$ cat config.mk
export PLATFORM = asap7
export DESIGN_NAME = logs_motion_flat
export DESIGN_NICKNAME = d
export VERILOG_FILES = /design/src/rtl/logs_motion_if.sv /design/src/rtl/logs_motion.sv /design/src/flat_wrapper.sv
export SDC_FILE = /design/constraint.sdc
export NUM_CORES = 1
export LEC_CHECK = 0
export ABC_AREA = 1
export BUFFER_PORTS_ARGS = -buffer_cell BUFx4_ASAP7_75t_R
export CAP_MARGIN = 0
export CELL_PAD_IN_SITES_DETAIL_PLACEMENT = 1
export CELL_PAD_IN_SITES_GLOBAL_PLACEMENT = 1
export CORE_UTILIZATION = 41
export CORNER = TC
export DETAILED_ROUTE_END_ITERATION = 12
export GPL_TIMING_DRIVEN = 0
export PLACE_DENSITY = 0.8
export SYNTH_ARGS = -nofsm -noshare
export SYNTH_HDL_FRONTEND = slang
export SYNTH_SLANG_ARGS = --single-unit
$ cat constraint.sdc
# times in ps, capacitances in fF
create_clock -name clk -period 664 [get_ports clk]
set_clock_uncertainty 10 [all_clocks]
set_input_delay 99.6 -clock clk [delete_from_list [all_inputs] [get_ports clk]]
set_output_delay 99.6 -clock clk [all_outputs]
set_load 5 [all_outputs]
$ cat src/rtl/logs_motion_if.sv
// Renderer-facing bundle of logs_motion: per-lane log x positions, log lengths,
// lane directions, per-lane step pulses and the running flag.
interface logs_motion_if;
    logic [9:0] lane0_log0_x, lane1_log0_x, lane2_log0_x, lane3_log0_x, lane4_log0_x, lane5_log0_x;
    logic [9:0] lane0_log1_x, lane1_log1_x, lane2_log1_x, lane3_log1_x, lane4_log1_x, lane5_log1_x;
    logic [9:0] lane0_loglength, lane1_loglength, lane2_loglength;
    logic [9:0] lane3_loglength, lane4_loglength, lane5_loglength;
    logic [5:0] lane_dir;
    logic [5:0] lane_moved;
    logic       running;

    modport master (
        output lane0_log0_x, lane1_log0_x, lane2_log0_x, lane3_log0_x, lane4_log0_x, lane5_log0_x,
        output lane0_log1_x, lane1_log1_x, lane2_log1_x, lane3_log1_x, lane4_log1_x, lane5_log1_x,
        output lane0_loglength, lane1_loglength, lane2_loglength,
        output lane3_loglength, lane4_loglength, lane5_loglength,
        output lane_dir, lane_moved, running
    );

    modport slave (
        input lane0_log0_x, lane1_log0_x, lane2_log0_x, lane3_log0_x, lane4_log0_x, lane5_log0_x,
        input lane0_log1_x, lane1_log1_x, lane2_log1_x, lane3_log1_x, lane4_log1_x, lane5_log1_x,
        input lane0_loglength, lane1_loglength, lane2_loglength,
        input lane3_loglength, lane4_loglength, lane5_loglength,
        input lane_dir, lane_moved, running
    );
endinterface

$ cat src/rtl/logs_motion.sv
// River-log x-position engine: six lanes, two logs each, frame-rate dividers and wrap.
// Optional LOGS_MOTION_PAUSE_EN adds a pause input that freezes motion while in RUN.
module logs_motion #(
    parameter int BLOCKSIZE      = 32,
    parameter int X_OFFSET_LEFT  = 96,
    parameter int X_OFFSET_RIGHT = 544,
    parameter int LANE0_PERIOD   = 4,
    parameter int LANE1_PERIOD   = 3,
    parameter int LANE2_PERIOD   = 2,
    parameter int LANE3_PERIOD   = 3,
    parameter int LANE4_PERIOD   = 4,
    parameter int LANE5_PERIOD   = 2,
    parameter int LANE0_LEN      = 96,
    parameter int LANE1_LEN      = 64,
    parameter int LANE2_LEN      = 96,
    parameter int LANE3_LEN      = 64,
    parameter int LANE4_LEN      = 96,
    parameter int LANE5_LEN      = 64
) (
    input  logic          clk,
    input  logic          reset,
    input  logic          frame_tick,
    input  logic          start,
    input  logic          stop,
    input  logic [1:0]    level,
`ifdef LOGS_MOTION_PAUSE_EN
    input  logic          pause,
`endif
    logs_motion_if.master rif
);

    localparam logic [0:0] ST_IDLE = 1'b0;
    localparam logic [0:0] ST_RUN  = 1'b1;

    localparam logic [9:0] XL = 10'(X_OFFSET_LEFT);
    localparam logic [9:0] XR = 10'(X_OFFSET_RIGHT);

    localparam logic [5:0][3:0] PERIOD = {4'(LANE5_PERIOD), 4'(LANE4_PERIOD), 4'(LANE3_PERIOD),
                                          4'(LANE2_PERIOD), 4'(LANE1_PERIOD), 4'(LANE0_PERIOD)};
    localparam logic [5:0][9:0] LEN    = {10'(LANE5_LEN), 10'(LANE4_LEN), 10'(LANE3_LEN),
                                          10'(LANE2_LEN), 10'(LANE1_LEN), 10'(LANE0_LEN)};
    // Even lanes move right, odd lanes move left.
    localparam logic [5:0]      DIR    = 6'b010101;

    function automatic logic [3:0] eff_period(input logic [3:0] p, input logic [1:0] lvl);
        logic [3:0] s;
        s = p >> lvl;
        return (s == 4'd0) ? 4'd1 : s;
    endfunction

    function automatic logic [9:0] init_x(input int lane, input int base);
        return 10'(X_OFFSET_LEFT + base + BLOCKSIZE * lane);
    endfunction

    function automatic logic [9:0] move_x(input logic [9:0] x, input logic [9:0] len,
                                          input logic right);
        logic [9:0] nx;
        logic [9:0] tail;
        if (right) begin
            nx = x + 10'd1;
            return (nx >= XR) ? (XL - len) : nx;
        end
        nx   = x - 10'd1;
        tail = nx + len;
        return (tail <= XL) ? XR : nx;
    endfunction

    logic [0:0] state_q, state_d;
    logic [3:0] cnt_q [6];
    logic [3:0] cnt_d [6];
    logic [9:0] x0_q  [6];
    logic [9:0] x0_d  [6];
    logic [9:0] x1_q  [6];
    logic [9:0] x1_d  [6];
    logic [5:0] moved_q, moved_d;
    logic       advance;

`ifdef LOGS_MOTION_PAUSE_EN
    assign advance = frame_tick & ~pause;
`else
    assign advance = frame_tick;
`endif

    always_comb begin
        state_d = state_q;
        moved_d = 6'd0;
        for (int n = 0; n < 6; n++) begin
            cnt_d[n] = cnt_q[n];
            x0_d[n]  = x0_q[n];
            x1_d[n]  = x1_q[n];
        end
        if (stop) begin
            state_d = ST_IDLE;
        end else if (start) begin
            state_d = ST_RUN;
            for (int n = 0; n < 6; n++) begin
                cnt_d[n] = eff_period(PERIOD[n], level);
                x0_d[n]  = init_x(n, 0);
                x1_d[n]  = init_x(n, 7 * BLOCKSIZE);
            end
        end else if (state_q == ST_RUN && advance) begin
            // level only takes effect here, at reload; in-flight counts run out untouched.
            for (int n = 0; n < 6; n++) begin
                if (cnt_q[n] <= 4'd1) begin
                    cnt_d[n]   = eff_period(PERIOD[n], level);
                    moved_d[n] = 1'b1;
                    x0_d[n]    = move_x(x0_q[n], LEN[n], DIR[n]);
                    x1_d[n]    = move_x(x1_q[n], LEN[n], DIR[n]);
                end else begin
                    cnt_d[n] = cnt_q[n] - 4'd1;
                end
            end
        end
    end

    always_ff @(posedge clk or posedge reset) begin
        if (reset) begin
            state_q <= ST_IDLE;
            moved_q <= 6'd0;
            for (int n = 0; n < 6; n++) begin
                cnt_q[n] <= 4'd0;
                x0_q[n]  <= init_x(n, 0);
                x1_q[n]  <= init_x(n, 7 * BLOCKSIZE);
            end
        end else begin
            state_q <= state_d;
            moved_q <= moved_d;
            for (int n = 0; n < 6; n++) begin
                cnt_q[n] <= cnt_d[n];
                x0_q[n]  <= x0_d[n];
                x1_q[n]  <= x1_d[n];
            end
        end
    end

    assign rif.lane0_log0_x = x0_q[0];
    assign rif.lane1_log0_x = x0_q[1];
    assign rif.lane2_log0_x = x0_q[2];
    assign rif.lane3_log0_x = x0_q[3];
    assign rif.lane4_log0_x = x0_q[4];
    assign rif.lane5_log0_x = x0_q[5];
    assign rif.lane0_log1_x = x1_q[0];
    assign rif.lane1_log1_x = x1_q[1];
    assign rif.lane2_log1_x = x1_q[2];
    assign rif.lane3_log1_x = x1_q[3];
    assign rif.lane4_log1_x = x1_q[4];
    assign rif.lane5_log1_x = x1_q[5];

    assign rif.lane0_loglength = LEN[0];
    assign rif.lane1_loglength = LEN[1];
    assign rif.lane2_loglength = LEN[2];
    assign rif.lane3_loglength = LEN[3];
    assign rif.lane4_loglength = LEN[4];
    assign rif.lane5_loglength = LEN[5];

    assign rif.lane_dir   = DIR;
    assign rif.lane_moved = moved_q;
    assign rif.running    = (state_q == ST_RUN);

endmodule

$ cat src/flat_wrapper.sv
// flat-port wrapper written by rule: the top's interface ports become plain ports
module logs_motion_flat 
#(
    parameter int BLOCKSIZE      = 32,
    parameter int X_OFFSET_LEFT  = 96,
    parameter int X_OFFSET_RIGHT = 544,
    parameter int LANE0_PERIOD   = 4,
    parameter int LANE1_PERIOD   = 3,
    parameter int LANE2_PERIOD   = 2,
    parameter int LANE3_PERIOD   = 3,
    parameter int LANE4_PERIOD   = 4,
    parameter int LANE5_PERIOD   = 2,
    parameter int LANE0_LEN      = 96,
    parameter int LANE1_LEN      = 64,
    parameter int LANE2_LEN      = 96,
    parameter int LANE3_LEN      = 64,
    parameter int LANE4_LEN      = 96,
    parameter int LANE5_LEN      = 64
)
  (clk, reset, frame_tick, start, stop, level, rif_lane0_log0_x, rif_lane1_log0_x, rif_lane2_log0_x, rif_lane3_log0_x, rif_lane4_log0_x, rif_lane5_log0_x, rif_lane0_log1_x, rif_lane1_log1_x, rif_lane2_log1_x, rif_lane3_log1_x, rif_lane4_log1_x, rif_lane5_log1_x, rif_lane0_loglength, rif_lane1_loglength, rif_lane2_loglength, rif_lane3_loglength, rif_lane4_loglength, rif_lane5_loglength, rif_lane_dir, rif_lane_moved, rif_running);
  logs_motion_if rif_i ();
  input  logic clk;
  input  logic reset;
  input  logic frame_tick;
  input  logic start;
  input  logic stop;
  input  logic [1:0] level;
  output wire logic [$bits(rif_i.lane0_log0_x)-1:0] rif_lane0_log0_x;
  output wire logic [$bits(rif_i.lane1_log0_x)-1:0] rif_lane1_log0_x;
  output wire logic [$bits(rif_i.lane2_log0_x)-1:0] rif_lane2_log0_x;
  output wire logic [$bits(rif_i.lane3_log0_x)-1:0] rif_lane3_log0_x;
  output wire logic [$bits(rif_i.lane4_log0_x)-1:0] rif_lane4_log0_x;
  output wire logic [$bits(rif_i.lane5_log0_x)-1:0] rif_lane5_log0_x;
  output wire logic [$bits(rif_i.lane0_log1_x)-1:0] rif_lane0_log1_x;
  output wire logic [$bits(rif_i.lane1_log1_x)-1:0] rif_lane1_log1_x;
  output wire logic [$bits(rif_i.lane2_log1_x)-1:0] rif_lane2_log1_x;
  output wire logic [$bits(rif_i.lane3_log1_x)-1:0] rif_lane3_log1_x;
  output wire logic [$bits(rif_i.lane4_log1_x)-1:0] rif_lane4_log1_x;
  output wire logic [$bits(rif_i.lane5_log1_x)-1:0] rif_lane5_log1_x;
  output wire logic [$bits(rif_i.lane0_loglength)-1:0] rif_lane0_loglength;
  output wire logic [$bits(rif_i.lane1_loglength)-1:0] rif_lane1_loglength;
  output wire logic [$bits(rif_i.lane2_loglength)-1:0] rif_lane2_loglength;
  output wire logic [$bits(rif_i.lane3_loglength)-1:0] rif_lane3_loglength;
  output wire logic [$bits(rif_i.lane4_loglength)-1:0] rif_lane4_loglength;
  output wire logic [$bits(rif_i.lane5_loglength)-1:0] rif_lane5_loglength;
  output wire logic [$bits(rif_i.lane_dir)-1:0] rif_lane_dir;
  output wire logic [$bits(rif_i.lane_moved)-1:0] rif_lane_moved;
  output wire logic [$bits(rif_i.running)-1:0] rif_running;
  assign rif_lane0_log0_x = rif_i.lane0_log0_x;
  assign rif_lane1_log0_x = rif_i.lane1_log0_x;
  assign rif_lane2_log0_x = rif_i.lane2_log0_x;
  assign rif_lane3_log0_x = rif_i.lane3_log0_x;
  assign rif_lane4_log0_x = rif_i.lane4_log0_x;
  assign rif_lane5_log0_x = rif_i.lane5_log0_x;
  assign rif_lane0_log1_x = rif_i.lane0_log1_x;
  assign rif_lane1_log1_x = rif_i.lane1_log1_x;
  assign rif_lane2_log1_x = rif_i.lane2_log1_x;
  assign rif_lane3_log1_x = rif_i.lane3_log1_x;
  assign rif_lane4_log1_x = rif_i.lane4_log1_x;
  assign rif_lane5_log1_x = rif_i.lane5_log1_x;
  assign rif_lane0_loglength = rif_i.lane0_loglength;
  assign rif_lane1_loglength = rif_i.lane1_loglength;
  assign rif_lane2_loglength = rif_i.lane2_loglength;
  assign rif_lane3_loglength = rif_i.lane3_loglength;
  assign rif_lane4_loglength = rif_i.lane4_loglength;
  assign rif_lane5_loglength = rif_i.lane5_loglength;
  assign rif_lane_dir = rif_i.lane_dir;
  assign rif_lane_moved = rif_i.lane_moved;
  assign rif_running = rif_i.running;
  logs_motion #(.BLOCKSIZE(BLOCKSIZE), .X_OFFSET_LEFT(X_OFFSET_LEFT), .X_OFFSET_RIGHT(X_OFFSET_RIGHT), .LANE0_PERIOD(LANE0_PERIOD), .LANE1_PERIOD(LANE1_PERIOD), .LANE2_PERIOD(LANE2_PERIOD), .LANE3_PERIOD(LANE3_PERIOD), .LANE4_PERIOD(LANE4_PERIOD), .LANE5_PERIOD(LANE5_PERIOD), .LANE0_LEN(LANE0_LEN), .LANE1_LEN(LANE1_LEN), .LANE2_LEN(LANE2_LEN), .LANE3_LEN(LANE3_LEN), .LANE4_LEN(LANE4_LEN), .LANE5_LEN(LANE5_LEN)) u_core (.clk(clk), .reset(reset), .frame_tick(frame_tick), .start(start), .stop(stop), .level(level), .rif(rif_i));
endmodule
$ cat asap7_excerpts/config.mk
# Excerpt of asap7/config.mk
# The design's config.mk overrides what is set with ?=.
export DONT_USE_CELLS          = *x1p*_ASAP7* *xp*_ASAP7*
export DONT_USE_CELLS          += SDF* ICG*
export PLACE_DENSITY ?= 0.60
export MIN_ROUTING_LAYER       ?= M2
export MIN_CLK_ROUTING_LAYER   ?= M4
export MAX_ROUTING_LAYER       ?= M7
$ cat asap7_excerpts/tech.lef
# Excerpt of asap7/lef/asap7_tech_1x_201209.lef
LAYER M1
  TYPE ROUTING ;
  DIRECTION VERTICAL ;
  PITCH 0.036 ;
  WIDTH 0.018 ;
END M1
LAYER M2
  TYPE ROUTING ;
  DIRECTION HORIZONTAL ;
  WIDTH 0.018 ;
  PITCH 0.045 0.036 ;
END M2
LAYER M3
  TYPE ROUTING ;
  DIRECTION VERTICAL ;
  PITCH 0.036 ;
  WIDTH 0.018 ;
END M3
LAYER M4
  TYPE ROUTING ;
  DIRECTION HORIZONTAL ;
  PITCH 0.048 ;
  WIDTH 0.024 ;
END M4
LAYER M5
  TYPE ROUTING ;
  DIRECTION VERTICAL ;
  PITCH 0.048 ;
  WIDTH 0.024 ;
END M5
LAYER M6
  TYPE ROUTING ;
  DIRECTION HORIZONTAL ;
  PITCH 0.064 ;
  WIDTH 0.032 ;
END M6
LAYER M7
  TYPE ROUTING ;
  DIRECTION VERTICAL ;
  PITCH 0.064 ;
  WIDTH 0.032 ;
  TYPE ROUTING ;
  DIRECTION VERTICAL ;
END M7
# Excerpt of asap7/lef/asap7sc7p5t_28_R_1x_220121a.lef
SITE asap7sc7p5t
  CLASS CORE ;
  SIZE 0.054 BY 0.270 ;
END asap7sc7p5t
$ cat asap7_excerpts/setRC.tcl
# Excerpt of asap7/setRC.tcl
# kohm/um and fF/um, for estimates until the routed wires are extracted.
set_layer_rc -layer M2 -resistance 4.62311E-02 -capacitance 1.84542E-01
set_layer_rc -layer M3 -resistance 3.63251E-02 -capacitance 1.53955E-01
set_layer_rc -layer M4 -resistance 2.03083E-02 -capacitance 1.89434E-01
set_layer_rc -layer M5 -resistance 1.93005E-02 -capacitance 1.71593E-01
set_layer_rc -layer M6 -resistance 1.18619E-02 -capacitance 1.76146E-01
set_layer_rc -layer M7 -resistance 1.25311E-02 -capacitance 1.47030E-01
set_wire_rc -signal -resistance 3.23151E-02 -capacitance 1.73323E-01
set_wire_rc -clock -resistance 5.13971E-02 -capacitance 1.44549E-01
$ cat asap7_excerpts/cells.lib
/* An excerpt, not the whole library; the values are those that the flow read. It holds, for a
   selection of cell families, the type with the most instances after synthesis of the first run.
   Some cells of the worst setup path after layout of the first run are included. Delay tables are
   given for some arcs of that path, cut to the rows and columns near its slews and loads. The other
   tables are samples, cut to their first index points. Units and nominal conditions, the same in
   each file, are given once. Other cells, attributes and tables are omitted. */
/* asap7/lib/NLDM/asap7sc7p5t_INVBUF_RVT_TT_nldm_220122.lib.gz */
library (asap7sc7p5t_INVBUF_RVT_TT_nldm_211120) {
  delay_model : table_lookup;
  capacitive_load_unit (1,ff);
  leakage_power_unit : "1pW";
  time_unit : "1ps";
  voltage_unit : "1V";
  input_threshold_pct_fall : 50;
  input_threshold_pct_rise : 50;
  nom_temperature : 25;
  nom_voltage : 0.7;
  output_threshold_pct_fall : 50;
  output_threshold_pct_rise : 50;
  slew_lower_threshold_pct_fall : 10;
  slew_lower_threshold_pct_rise : 10;
  slew_upper_threshold_pct_fall : 90;
  slew_upper_threshold_pct_rise : 90;
  operating_conditions (PVT_0P7V_25C) {
    process : 1;
    temperature : 25;
    voltage : 0.7;
  }
  lu_table_template (delay_template_7x7_x1) {
    variable_1 : input_net_transition;
    variable_2 : total_output_net_capacitance;
  }
  cell (BUFx4_ASAP7_75t_R) {
    area : 0.10206;
    pin (Y) {
      direction : output;
      function : "A";
      timing () {
        related_pin : "A";
        timing_sense : positive_unate;
        timing_type : combinational;
        cell_rise (delay_template_7x7_x1) {
          index_1 ("40, 80");
          index_2 ("2.88, 5.76, 11.52");
          values ( \
            "35.6106, 39.4194, 45.9622", \
            "45.6689, 49.6695, 56.3117" \
          );
        }
      }
    }
    pin (A) {
      direction : input;
      capacitance : 0.538751;
    }
  }
  cell (INVx1_ASAP7_75t_R) {
    area : 0.04374;
    leakage_power () {
      value : 51.1588;
    }
    pin (Y) {
      direction : output;
      function : "!A";
      timing () {
        related_pin : "A";
        timing_sense : negative_unate;
        timing_type : combinational;
        cell_rise (delay_template_7x7_x1) {
          index_1 ("40, 80");
          index_2 ("1.44, 2.88, 5.76, 11.52");
          values ( \
            "20.6986, 28.2361, 39.9619, 62.513", \
            "28.1233, 38.7407, 54.3196, 77.9532" \
          );
        }
      }
    }
    pin (A) {
      direction : input;
      capacitance : 0.619928;
    }
  }
}
/* asap7/lib/NLDM/asap7sc7p5t_SEQ_RVT_TT_nldm_220123.lib */
library (asap7sc7p5t_SEQ_RVT_TT_nldm_220123) {
  lu_table_template (delay_template_7x7) {
    variable_1 : input_net_transition;
    variable_2 : total_output_net_capacitance;
  }
  power_lut_template (passive_power_template_7x1) {
    variable_1 : input_transition_time;
  }
  cell (DFFASRHQNx1_ASAP7_75t_R) {
    area : 0.37908;
    leakage_power () {
      value : 288.555;
    }
    pin (QN) {
      direction : output;
      function : "IQN";
      timing () {
        related_pin : "CLK";
        timing_sense : non_unate;
        timing_type : rising_edge;
        cell_fall (delay_template_7x7) {
          index_1 ("10, 20, 40");
          index_2 ("2.88, 5.76");
          values ( \
            "68.9454, 82.3745", \
            "72.3062, 85.7377", \
            "77.9739, 91.4094" \
          );
        }
      }
    }
    pin (CLK) {
      direction : input;
      capacitance : 0.462899;
      internal_power () {
        when : "(!D * !RESETN * !SETN * !QN)";
        rise_power (passive_power_template_7x1) {
          index_1 ("5, 10");
          values ( \
            "0.267014, 0.264108" \
          );
        }
      }
    }
    pin (D) {
      direction : input;
      capacitance : 0.561679;
    }
    pin (RESETN) {
      direction : input;
      capacitance : 0.73979;
    }
    pin (SETN) {
      direction : input;
      capacitance : 1.07945;
    }
    ff (IQN,IQNN) {
      clear : "!SETN";
      clocked_on : "CLK";
      next_state : "!D";
      preset : "!RESETN";
    }
  }
}
/* asap7/lib/NLDM/asap7sc7p5t_SIMPLE_RVT_TT_nldm_211120.lib.gz */
library (asap7sc7p5t_SIMPLE_RVT_TT_nldm_211120) {
  cell (NAND2x1_ASAP7_75t_R) {
    area : 0.08748;
    leakage_power () {
      value : 91.2355;
    }
    pin (Y) {
      direction : output;
      function : "(!A) + (!B)";
    }
    pin (A) {
      direction : input;
      capacitance : 0.990183;
    }
    pin (B) {
      direction : input;
      capacitance : 0.990331;
    }
  }
}
# Cells and area after synthesis of the first run, for the excerpt's cell types
# synth_cell_usage
cell_type	count	area_um2
INVx1	198	8.661
NAND2x1	163	14.259
DFFASRHQNx1	151	57.241
types not in the excerpt (32)	683	76.093
total	1195	156.254

# Cell delays on the worst setup path of the routed design of the first run
# Extracted parasitics: loads include the wires, and delays are computed at the effective capacitance, not at the whole load.
# layout_path_start
path_type	flip-flop to output port
launch_clock_arrival_ps	86.4
# layout_arcs
cell_type	arc	edge_in_out	wire_delay_in_ps	input_slew_ps	fanout	load_fF	arc_delay_ps	out_arrival_ps
DFFASRHQNx1	CLK -> QN	rise -> fall	0.0	15.8	4	5.54	83.1	169.5
INVx1	A -> Y	fall -> rise	0.3	56.8	5	5.44	44.1	213.9
BUFx4	A -> Y	rise -> rise	0.7	59.8	1	5.15	43.5	258.0
# layout_capture
t_arrival_ps	258.5
required_time_ps	554.4
path_slack_ps	295.9

==> results of run 1 <==
-- Yosys cell counts --
library cell	instances	area share [%]
INVx1	198	5.5
NOR2x2	8	0.75
AND2x2	36	2.0
NAND2x1	163	9.1
XOR2x2	88	9.0
OA211x2	1	0.075
BUFx2	81	3.8
OAI21x1	110	8.2
AOI22x1	11	1.0
NAND2x2	13	1.2
DFFASRHQNx1	151	37
AND3x1	13	0.73
AND4x1	3	0.20
OR3x1	16	0.90
INVx2	9	0.34
NOR3x2	2	0.37
OA21x2	10	0.65
INVx3	1	0.047
OR2x2	5	0.28
NOR2x1	94	5.3
TIELOx1	1	0.028
OR4x1	5	0.33
NAND3x1	16	1.6
NOR3x1	10	1.0
NAND3x2	2	0.37
OA22x2	2	0.19
AO22x1	10	0.84
AO21x2	1	0.065
AO21x1	44	2.5
OAI22x1	6	0.56
AO31x2	2	0.30
BUFx3	7	0.39
TIEHIx1	1	0.028
AO32x1	3	0.22
AOI21x1	72	5.4
-- layout make-up --
class / count / share of cell area [%]
clock buffer: 24 / 2.39
tap: 144 / 2.21
sequential: 151 / 30.2
tie: 217 / 5.01
clock inverter: 8 / 0.369
buffer: 88 / 3.44
multi-input combinational: 746 / 43.9
inverter: 208 / 4.91
timing repair buffer: 135 / 7.62
-- per-stage QoR --
step	hold WS [ps]	power (mW)	setup WS, ps
after global routing	20.6	1.19	279
final	23.7	1.14	296
after detailed placement	46.4	0.894	257
after floorplan	43.5	0.787	243
after global placement	45.4	0.886	100
after CTS	24.2	1.15	289
-- kinds of logic after synthesis --
family	count (synthesis)	synth area share [%]
and+or+nand+nor	386	24.2
DFF	151	36.6
AOI/OAI and AO/OA	272	20.0
other	2	0.0560
xor gates and xnor gates	88	9.03
buffers and inverters	296	10.1
-- how the worst max path moves through the flow --
stage                                           from                    endpoint
after floorplan                                reset  u_core.rif.lane0_log0_x[5]
after global placement                         reset  u_core.rif.lane5_log1_x[7]
after detailed placement                       start  u_core.rif.lane3_log0_x[3]
after CTS                 u_core.rif.lane5_log1_x[7]         rif_lane5_log1_x[7]
after global routing      u_core.rif.lane5_log1_x[7]         rif_lane5_log1_x[7]
final                     u_core.rif.lane5_log1_x[7]         rif_lane5_log1_x[7]
-- power groups by stage --
stage	registers [mW]	logic, mW	clock network [mW]
global placement	0.317	0.568	0
detailed placement	0.318	0.576	0
floorplan	0.312	0.476	0
finish	0.313	0.575	0.257
global route	0.317	0.602	0.271
CTS	0.313	0.578	0.262
-- critical path, cell delays in order (launching register included) --
cell         delay (ps)
DFFASRHQNx1          83
INVx1                44
BUFx4                43
-- routing by layer --
metal | part of all wire, % | vias up
M7 | 0 | -
M6 | 0 | 0
M5 | 3.9 | 0
M4 | 7.2 | 124
M3 | 50 | 448
M2 | 39 | 6081
M1 | - | 4200
-- cells in the final DEF, fill, tap and decap left out, types with 54 or more instances in the layout --
cell type    count
NAND2x1        163
INVx1          197
TIEHIx1        163
BUFx4          134
OAI21x1        110
XOR2x2          88
DFFASRHQNx1    151
TIELOx1         54
AOI21x1         72
BUFx2           83
NOR2x1          94
==> impl_metrics.csv, run 1 <==
group,metric,value,unit
final_layout,layout.nets,1571,
detailed_routing,routed_via_density,6.31,
final_layout,seqCellArea,57.2,µm²
clock_network,clk_latency,87,ps
floorplan,core_region_area,379,µm²
pwr,powerDensity,6030,nW/µm²
pwr,clkPwrFrac,22.4,%
detailed_routing,wl_m4,233,µm
critical_path,cp.arrival,259,ps
grt,use_m3,17.9,%
floorplan,die-area,463,µm²
final_layout,fill_cells,2681,
synthesis,syn_inst,1195,
critical_path,crit_type,"flip-flop to output pin",
timing,tns,0,ps
detailed_routing,m2_length,1.27,mm
status,status,"finished clean",
place,placed_area,184,µm²
pwr,irDropWorstVdd,0.00199,V
place,gp_routability_congestion,0.558,
detailed_routing,wirelength,3.25,mm
timing,hold_viol_final,0,
synthesis,netlist_area,156,µm²
critical_path,r2r_slack,307,ps
timing,fin_crit_sh,55.4,%
synthesis,ys_seq_area_share,36.6,%
timing,finalCriticalPeriod,368,ps
floorplan,fp.dieH,21.5,µm
clock_network,numCtsBuffers,17,
critical_path,reg2reg_to,"u_core.rif.lane3_log1_x[1]",
synthesis,yosys_warnings,1,
clock_network,cts_setup_buffers,0,
detailed_routing,ant_nets,0,
detailed_routing,drt_iter0_drc,118,
pwr,leakage,161,nW
synthesis,synth-seq-cells,151,
place,dpl.cell_count,1689,
detailed_routing,first_pass_iters,4,
grt,top_usage_layer,"M2",
clock_network,cts_tree,"built",
final_layout,utilization,50.0,%
pwr,internal-power,633,µW
place,detailed_place_hpwl,2.52,mm
grt,grt_max_degree,53,
floorplan,rows,72,
final_layout,drive_gt1_share,27.6,%
timing,timing.final.max_slew_violations,0,
final_layout,fin_cells,1721,
grt,grt_use_m2,19.3,%
detailed_routing,detail_route.wl_per_cell,1.89,µm
grt,grt_pass1_vias,10738,
final_layout,area_growth_syn_to_layout,21.3,%
final_layout,regMostFlops,"u_core.cnt_q",
detailed_routing,vias,10853,
grt,grt_usage,8.75,%
grt,overflow,0,
timing,fmax,2.72,GHz
critical_path,r2r_cells,8,
clock_network,max-clock-path-buffers,2,
pwr,netSwitchingFraction,44.6,%
timing,tightest_slew,148,ps
pwr,comb_power_share,50.2,%
floorplan,fp.dieW,21.5,µm
clock_network,cts.sinks,151,
critical_path,r2r-start,"u_core.rif.lane3_log1_x[0]",
grt,grt_first_pass_wirelength,5.26,mm
worst_hold_path,hp-class,"input port to asynchronous set/reset pin",
synthesis,synthDistinctLibCells,35,
final_layout,final_area,190,µm²
pwr,p_sw,511,µW
timing,setup_viol,0,
detailed_routing,dr_wl_m3,1.62,mm
floorplan,io_pins,200,
pwr,seq_power_share,27.3,%
clock_network,cts_hold_buf,0,
timing,rsz0062_at_grt,"no",
clock_network,cts_resized,0,
clock_network,cts-root-buf,"BUFx4",
grt,gr-usage-m4,2.76,%
clock_network,clkSlewWorstSetupHoldPaths,16,ps
critical_path,start_kind,"flip-flop",
place,portBuffers,133,
critical_path,worstPathMaxFanout,5,
critical_path,required,554,ps
floorplan,initial_core_util,41.2,%
final_layout,diodes,0,
flow_run,maxCapViolations,0,
critical_path,cp-end-kind,"output pin",
detailed_routing,drcViolationCount,0,
final_layout,largest_register_ffs,24,
final_layout,multiInputGateArea,83.1,µm²
synthesis,syn_avg_cell_area,0.131,µm²
clock_network,cts-htree-levels,4,
timing,relSlewSlack,53.9,%
No activity file was read; power rests on OpenSTA's default activity.
==> run 2: changes to the inputs <==
--- a/config.mk
+++ b/config.mk
@@ -5,16 +5,16 @@
 export SDC_FILE = /design/constraint.sdc
 export NUM_CORES = 1
 export LEC_CHECK = 0
-export ABC_AREA = 1
+export ABC_AREA = 0
 export BUFFER_PORTS_ARGS = -buffer_cell BUFx4_ASAP7_75t_R
 export CAP_MARGIN = 0
 export CELL_PAD_IN_SITES_DETAIL_PLACEMENT = 1
 export CELL_PAD_IN_SITES_GLOBAL_PLACEMENT = 1
-export CORE_UTILIZATION = 41
+export CORE_UTILIZATION = 40
 export CORNER = TC
 export DETAILED_ROUTE_END_ITERATION = 12
 export GPL_TIMING_DRIVEN = 0
-export PLACE_DENSITY = 0.8
+export PLACE_DENSITY = 0.79
 export SYNTH_ARGS = -nofsm -noshare
 export SYNTH_HDL_FRONTEND = slang
 export SYNTH_SLANG_ARGS = --single-unit
==> constraint.sdc (replaced) <==
# times in ps, capacitances in fF
create_clock -name clk -period 329 [get_ports clk]
set_clock_uncertainty 10 [all_clocks]
set_input_delay 49.35 -clock clk [delete_from_list [all_inputs] [get_ports clk]]
set_output_delay 49.35 -clock clk [all_outputs]
set_load 5 [all_outputs]
==> run 2 against run 1 <==
Against the previous run: synthesized cell count down 14%; sequential share of layout area is 2.9 points higher; setup slack got worse by 290 ps; highest routed layer unchanged; core utilization is 2.2 points higher; worst hold slack got worse by 18 ps; first-iteration DRC count increased by 100%; critical endpoint is now u_core.rif.lane0_log0_x[8]; cell count fell by 7.9%; count of clock-buffer cells in the layout fell by 1; sequential cell count is the same; combinational power up 76%; non-clock buffer count increased by 67; routed wire length down 2.4%.
==> impl_metrics.csv, run 2 <==
group,metric,value,unit
critical_path,crit_chain,"OR5x2 -> AND5x1 -> OR3x1 -> AND2x4 -> OA211x2 -> AO221x2",
grt,gr-usage-m4,2.54,%
floorplan,die-area,416,µm²
grt,overflow,0,
clock_network,numCtsBuffers,17,
timing,hold_viol_final,0,
grt,top_usage_layer,"M2",
timing,holdWs,6.06,ps
critical_path,start_kind,"flip-flop",
detailed_routing,drcViolationCount,0,
timing,setup_viol,0,
floorplan,io_pins,200,
final_layout,fill_cells,2411,
timing,relSlewSlack,70.5,%
final_layout,area_growth_syn_to_layout,27.9,%
final_layout,diodes,0,
final_layout,multiInputGateArea,63.5,µm²
grt,use_m3,19.1,%
critical_path,cp.arrival,390,ps
status,status,"finished clean",
synthesis,yosys.area.top_type,"DFFASRHQNx1",
grt,grt_first_pass_wirelength,5.03,mm
worst_hold_path,hp-class,"input port to asynchronous set/reset pin",
clock_network,cts-htree-levels,4,
critical_path,required,396,ps
grt,grt_usage,9.21,%
synthesis,ys_seq_area_share,42.3,%
synthesis,synth-seq-cells,151,
clock_network,cts_tree,"built",
synthesis,synthDistinctLibCells,41,
floorplan,initial_core_util,40.8,%
final_layout,utilization,52.2,%
detailed_routing,detail_route.wl_per_cell,2.00,µm
place,gp_routability_congestion,0.551,
grt,grt_max_degree,66,
synthesis,synth_flop_cell,"DFFASRHQNx1",
critical_path,max_stage_delay,72,ps
place,portBuffers,132,
critical_path,startpoint,"u_core.rif.lane0_log0_x[0]",
final_layout,largest_register_ffs,24,
detailed_routing,first_pass_iters,4,
clock_network,cts-root-buf,"BUFx4",
place,placed_area,163,µm²
pwr,leakage,152,nW
final_layout,final_common_cell,"TIEHIx1",
final_layout,final_area,173,µm²
floorplan,fp.dieH,20.4,µm
synthesis,yosys_warnings,1,
critical_path,critical_path_buf_inv_count,0,
final_layout,layout_common_cells,"TIEHIx1 (163), INVx1 (156), DFFASRHQNx1 (151)",
clock_network,cts.sinks,151,
grt,grt_use_m2,20.7,%
final_layout,seqCellArea,57.2,µm²
critical_path,slowest_stage,"DFFASRHQNx1",
place,dp_slack,-17.4,ps
floorplan,core_region_area,331,µm²
pwr,irDropWorstVdd,0.00366,V
synthesis,synth.most_common_cell,"INVx1",
timing,finalCriticalPeriod,323,ps
synthesis,synth_top_area_share,42.3,%
critical_path,worstPathMaxFanout,6,
synthesis,netlist_area,135,µm²
timing,fin_crit_sh,98.2,%
critical_path,cp-end-kind,"flip-flop",
critical_path,critical_path.top_delay_family,"simple AND/OR/NAND/NOR gates",
critical_path,crit_type,"flip-flop to flip-flop",
synthesis,syn_avg_cell_area,0.132,µm²
timing,setup_slack,6.04,ps
critical_path,r2r-start,"u_core.rif.lane0_log0_x[0]",
detailed_routing,ant_nets,0,
pwr,powerDensity,12600,nW/µm²
clock_network,clk_latency,86,ps
detailed_routing,routed_via_density,6.83,
floorplan,fp.dieW,20.4,µm
floorplan,rows,67,
clock_network,clkSlewWorstSetupHoldPaths,17,ps
synthesis,synth_area_leaders,"DFFASRHQNx1 (42%), AO21x1 (5.8%), BUFx2 (5.7%), INVx1 (5.1%), OA21x2 (4.7%)",
timing,tightest_slew,94.3,ps
detailed_routing,vias,10828,
final_layout,fin_cells,1585,
synthesis,synth.top_cells.by_count,"INVx1 (157), DFFASRHQNx1 (151), BUFx2 (105)",
final_layout,drive_gt1_share,34.3,%
grt,grt_pass1_vias,10263,
place,detailed_place_hpwl,2.30,mm
detailed_routing,wirelength,3.17,mm
final_layout,regMostFlops,"u_core.cnt_q",
detailed_routing,drt_iter0_drc,237,
synthesis,syn_inst,1022,
timing,timing.final.max_slew_violations,0,
flow_run,maxCapViolations,0,
synthesis,synth-async-reset-ratio,100,%
clock_network,max-clock-path-buffers,2,
timing,fmax,3.10,GHz
final_layout,layout.nets,1445,
place,dpl.cell_count,1505,
timing,rsz0062_at_grt,"no",
run 2: changes by cell type in the layout (fill, tap and decap cells not counted), sizes merged, moves of 52 or more:
cell | before | now
NAND2 | 176 | 40
XOR2 | 88 | 0
NOR2 | 102 | 25
OAI21 | 110 | 36
BUF | 247 | 313
OA21 | 10 | 62
run 2: worst reg2reg max path: stages, from the launching register on:
cell	delay, ps
DFFASRHQNx1	72
OR5x2	66
AND5x1	36
OR3x1	36
AND2x4	24
OA211x2	35
AO221x2	36
run 2: worst paths after layout:
check / cells after the start / to / slack (ps)
max reg2reg: 6 / u_core.rif.lane0_log0_x[8] / 6
max: 6 / u_core.rif.lane0_log0_x[8] / 6
min in group clk: 4 / u_core.cnt_q[21] / 10
max in group asynchronous: 6 / u_core.rif.lane5_log1_x[6] / 118
min reg2reg: 1 / u_core.cnt_q[23] / 44
min: 4 / u_core.rif.lane3_log0_x[9] / 6
run 2: kinds of logic after synthesis:
kind of cell,count (synthesis),synth area share [%]
other,2,0.0647
AND/OR/NAND/NOR,289,20.0
AO/OA/AOI/OAI,285,23.0
flip-flops,151,42.3
buffers and inverters,265,11.0
XOR/XNOR,30,3.57
run 2: area by class of cell:
class / instances / area share, %
multi-input cells: 604 / 36.7
flip-flops and latches: 151 / 33.1
clock buffers: 23 / 2.64
tie cells: 217 / 5.49
inverters: 157 / 4.00
repair buffers: 182 / 10.7
plain buffers: 108 / 4.65
well taps: 134 / 2.26
clock inverters: 9 / 0.413
run 2: what timing repair did:
action / CTS / global route
pin swaps: 1 / 6
setup buffers: 18 / 27
hold buffers: 3 / 0
setup endpoints to repair: 24 / 26
endpoints found under the hold margin: 31 / 0
gates resized for setup: 2 / 7
run 2: per-layer routing:
metal / vias to the layer above / share of wire [%] / wire [µm]
M1: 4048 / - / -
M2: 6091 / 38 / 1220
M3: 552 / 50 / 1590
M4: 137 / 7.8 / 247
M5: 0 / 3.7 / 117
M6: 0 / 0 / 0
M7: - / 0 / 0
run 2: report_power, final:
part / switching, mW / leakage (nW) / internal (mW)
combinational: 0.544 / 120 / 0.467
sequential: 0.108 / 24.6 / 0.548
clock: 0.222 / 7.60 / 0.297
total: 0.874 / 152 / 1.31
run 2: stage by stage:
| step | setup TNS (ps) | power, mW |
|---|---|---|
| CTS | 0 | 2.16 |
| global route | 0 | 2.27 |
| detailed placement | -333 | 1.62 |
| finish | 0 | 2.19 |
| floorplan | 0 | 1.39 |
| global placement | -1180 | 1.60 |
==> run 3: changes to the inputs <==
--- a/config.mk
+++ b/config.mk
@@ -15,6 +15,7 @@
 export DETAILED_ROUTE_END_ITERATION = 12
 export GPL_TIMING_DRIVEN = 0
 export PLACE_DENSITY = 0.79
+export SETUP_SLACK_MARGIN = 15.0
 export SYNTH_ARGS = -nofsm -noshare
 export SYNTH_HDL_FRONTEND = slang
 export SYNTH_SLANG_ARGS = --single-unit
==> run 3 against run 2 <==
Against the previous run: sequential share of layout area fell by 0.60 points; non-clock buffer count rose by 21; critical path depth rose by 2; routed wire length rose by 1.0%; total power rose by 2.6%; count of clock-buffer cells in the layout rose by 5; via count rose by 0.47%; die area did not move; largest power group unchanged; highest routed layer unchanged.
==> impl_metrics.csv, run 3 (same netlist as run 2, synthesis figures left out) <==
group,metric,value,unit
floorplan,die-area,416,µm²
floorplan,io_pins,200,
final_layout,regMostFlops,"u_core.cnt_q",
detailed_routing,first_pass_iters,4,
flow_run,maxCapViolations,0,
worst_hold_path,hp-class,"input port to flip-flop",
timing,hold_viol_final,0,
clock_network,clk_latency,85,ps
clock_network,numCtsBuffers,17,
timing,timing.final.max_slew_violations,0,
place,detailed_place_hpwl,2.29,mm
floorplan,rows,67,
critical_path,crit_type,"flip-flop to flip-flop",
floorplan,initial_core_util,40.8,%
detailed_routing,drt_iter0_drc,244,
final_layout,largest_register_ffs,24,
critical_path,required,383,ps
status,status,"finished clean",
critical_path,cp.arrival,371,ps
timing,relSlewSlack,51.0,%
pwr,leakage,158,nW
critical_path,worstPathMaxFanout,7,
place,placed_area,163,µm²
grt,grt_first_pass_wirelength,5.08,mm
pwr,irDropWorstVdd,0.00393,V
detailed_routing,routed_via_density,6.77,
final_layout,fill_cells,2404,
clock_network,cts.sinks,151,
place,portBuffers,132,
critical_path,cp-end-kind,"flip-flop",
final_layout,final_area,176,µm²
grt,grt_pass1_vias,10285,
detailed_routing,ant_nets,0,
critical_path,start_kind,"flip-flop",
grt,grt_usage,9.27,%
timing,tns,0,ps
final_layout,final_common_cell,"TIEHIx1",
final_layout,area_growth_syn_to_layout,30.3,%
clock_network,cts_tree,"built",
final_layout,diodes,0,
timing,fin_crit_sh,96.5,%
clock_network,clkSlewWorstSetupHoldPaths,16,ps
detailed_routing,detail_route.wl_per_cell,1.99,µm
timing,setup_slack,11.5,ps
timing,fmax,3.15,GHz
place,gp_routability_congestion,0.544,
timing,finalCriticalPeriod,318,ps
clock_network,cts-htree-levels,4,
detailed_routing,wirelength,3.20,mm
detailed_routing,drcViolationCount,0,
clock_network,max-clock-path-buffers,2,
pwr,powerDensity,12700,nW/µm²
floorplan,core_region_area,331,µm²
final_layout,drive_gt1_share,35.7,%
timing,setup_viol,0,
final_layout,layout.nets,1466,
final_layout,layout_common_cells,"TIEHIx1 (163), INVx1 (155), DFFASRHQNx1 (151)",
timing,tightest_slew,157,ps
pwr,finalPower,2.24,mW
floorplan,fp.dieW,20.4,µm
floorplan,fp.dieH,20.4,µm
place,dp_slack,-18.1,ps
detailed_routing,vias,10879,
grt,overflow,0,
timing,rsz0062_at_grt,"yes",
grt,grt_max_degree,59,
clock_network,cts-root-buf,"BUFx4",
[run 3: changes by cell type in the layout (fill, tap and decap cells not counted), moves of 2 or more]
cell | previous run | this run
AND5x1 | 12 | 10
BUFx2 | 107 | 103
AND5x2 | 2 | 4
INVx3 | 6 | 2
BUFx3 | 46 | 67
BUFx10 | 21 | 18
BUFx6f | 3 | 7
BUFx8 | 1 | 8
[run 3: layer usage]
layer,track usage (%),wire length [µm],share of wire [%]
M2,21.5,1240,39
M7,0,0,0
M4,2.61,262,8.2
M3,18.8,1590,50
M5,2.48,110,3.4
M6,0,0,0
[run 3: path summary, 6_finish.rpt]
| kind | startpoint | end | slack, ps | cells after the start |
|---|---|---|---|---|
| worst max-delay path | u_core.cnt_q[17] | u_core.rif.lane1_log1_x[3] | 11 | 8 |
| worst min-delay path | level[1] | u_core.cnt_q[20] | 11 | 4 |
| worst max register to register | u_core.cnt_q[17] | u_core.rif.lane1_log1_x[3] | 11 | 8 |
| worst min register to register | u_core.cnt_q[23] | u_core.cnt_q[23] | 44 | 1 |
| max in group asynchronous | reset | u_core.rif.lane5_log1_x[8] | 155 | 5 |
| min in group asynchronous | reset | u_core.rif.lane3_log0_x[9] | 16 | 4 |
[run 3: critical path, cell delays in order, from the launching register on]
cell and delay (ps):
DFFASRHQNx1 65, NAND3x1 18, OR5x1 50, BUFx6f 22
OR4x1 34, OA31x2 31, BUFx6f 23, OA21x2 26
OAI22x1 14
[run 3: power breakdown]
part	leakage [nW]	switching [mW]	total [mW]	internal, mW
sequential	24.6	0.0931	0.641	0.548
combinational	125	0.568	1.07	0.497
clock	7.98	0.210	0.536	0.326
[run 3: cell type report]
cell class / instances / area (µm²) / share of cell area (%)
Clock inverter: 4 / 0.321 / 0.182
Tie cell: 217 / 9.49 / 5.39
Timing Repair Buffer: 203 / 20.7 / 11.7
Tap cell: 134 / 3.91 / 2.22
Inverter: 157 / 6.94 / 3.94
Multi-Input combinational cell: 604 / 64.0 / 36.4
Buffer: 108 / 8.24 / 4.68
Sequential cell: 151 / 57.2 / 32.5
Clock buffer: 28 / 5.25 / 2.98
[run 3: what timing repair did]
item,CTS,global route
setup buffers,49,17
pin swaps,10,12
resized for setup,12,13
hold endpoints to repair,48,0
hold buffers,3,0
gates cloned,0,0
endpoints found under the setup margin,59,47
[run 3: metrics by stage]
step / utilization (%) / hold slack (ps) / std cells
finish: 53.2 / 11.1 / 1606
global route: 53.2 / 6.20 / 1606
CTS: 52.6 / 5.74 / 1589
detailed placement: 49.3 / 45.3 / 1505
global placement: 49.0 / 44.6 / 1503
floorplan: - / 42.7 / 1237
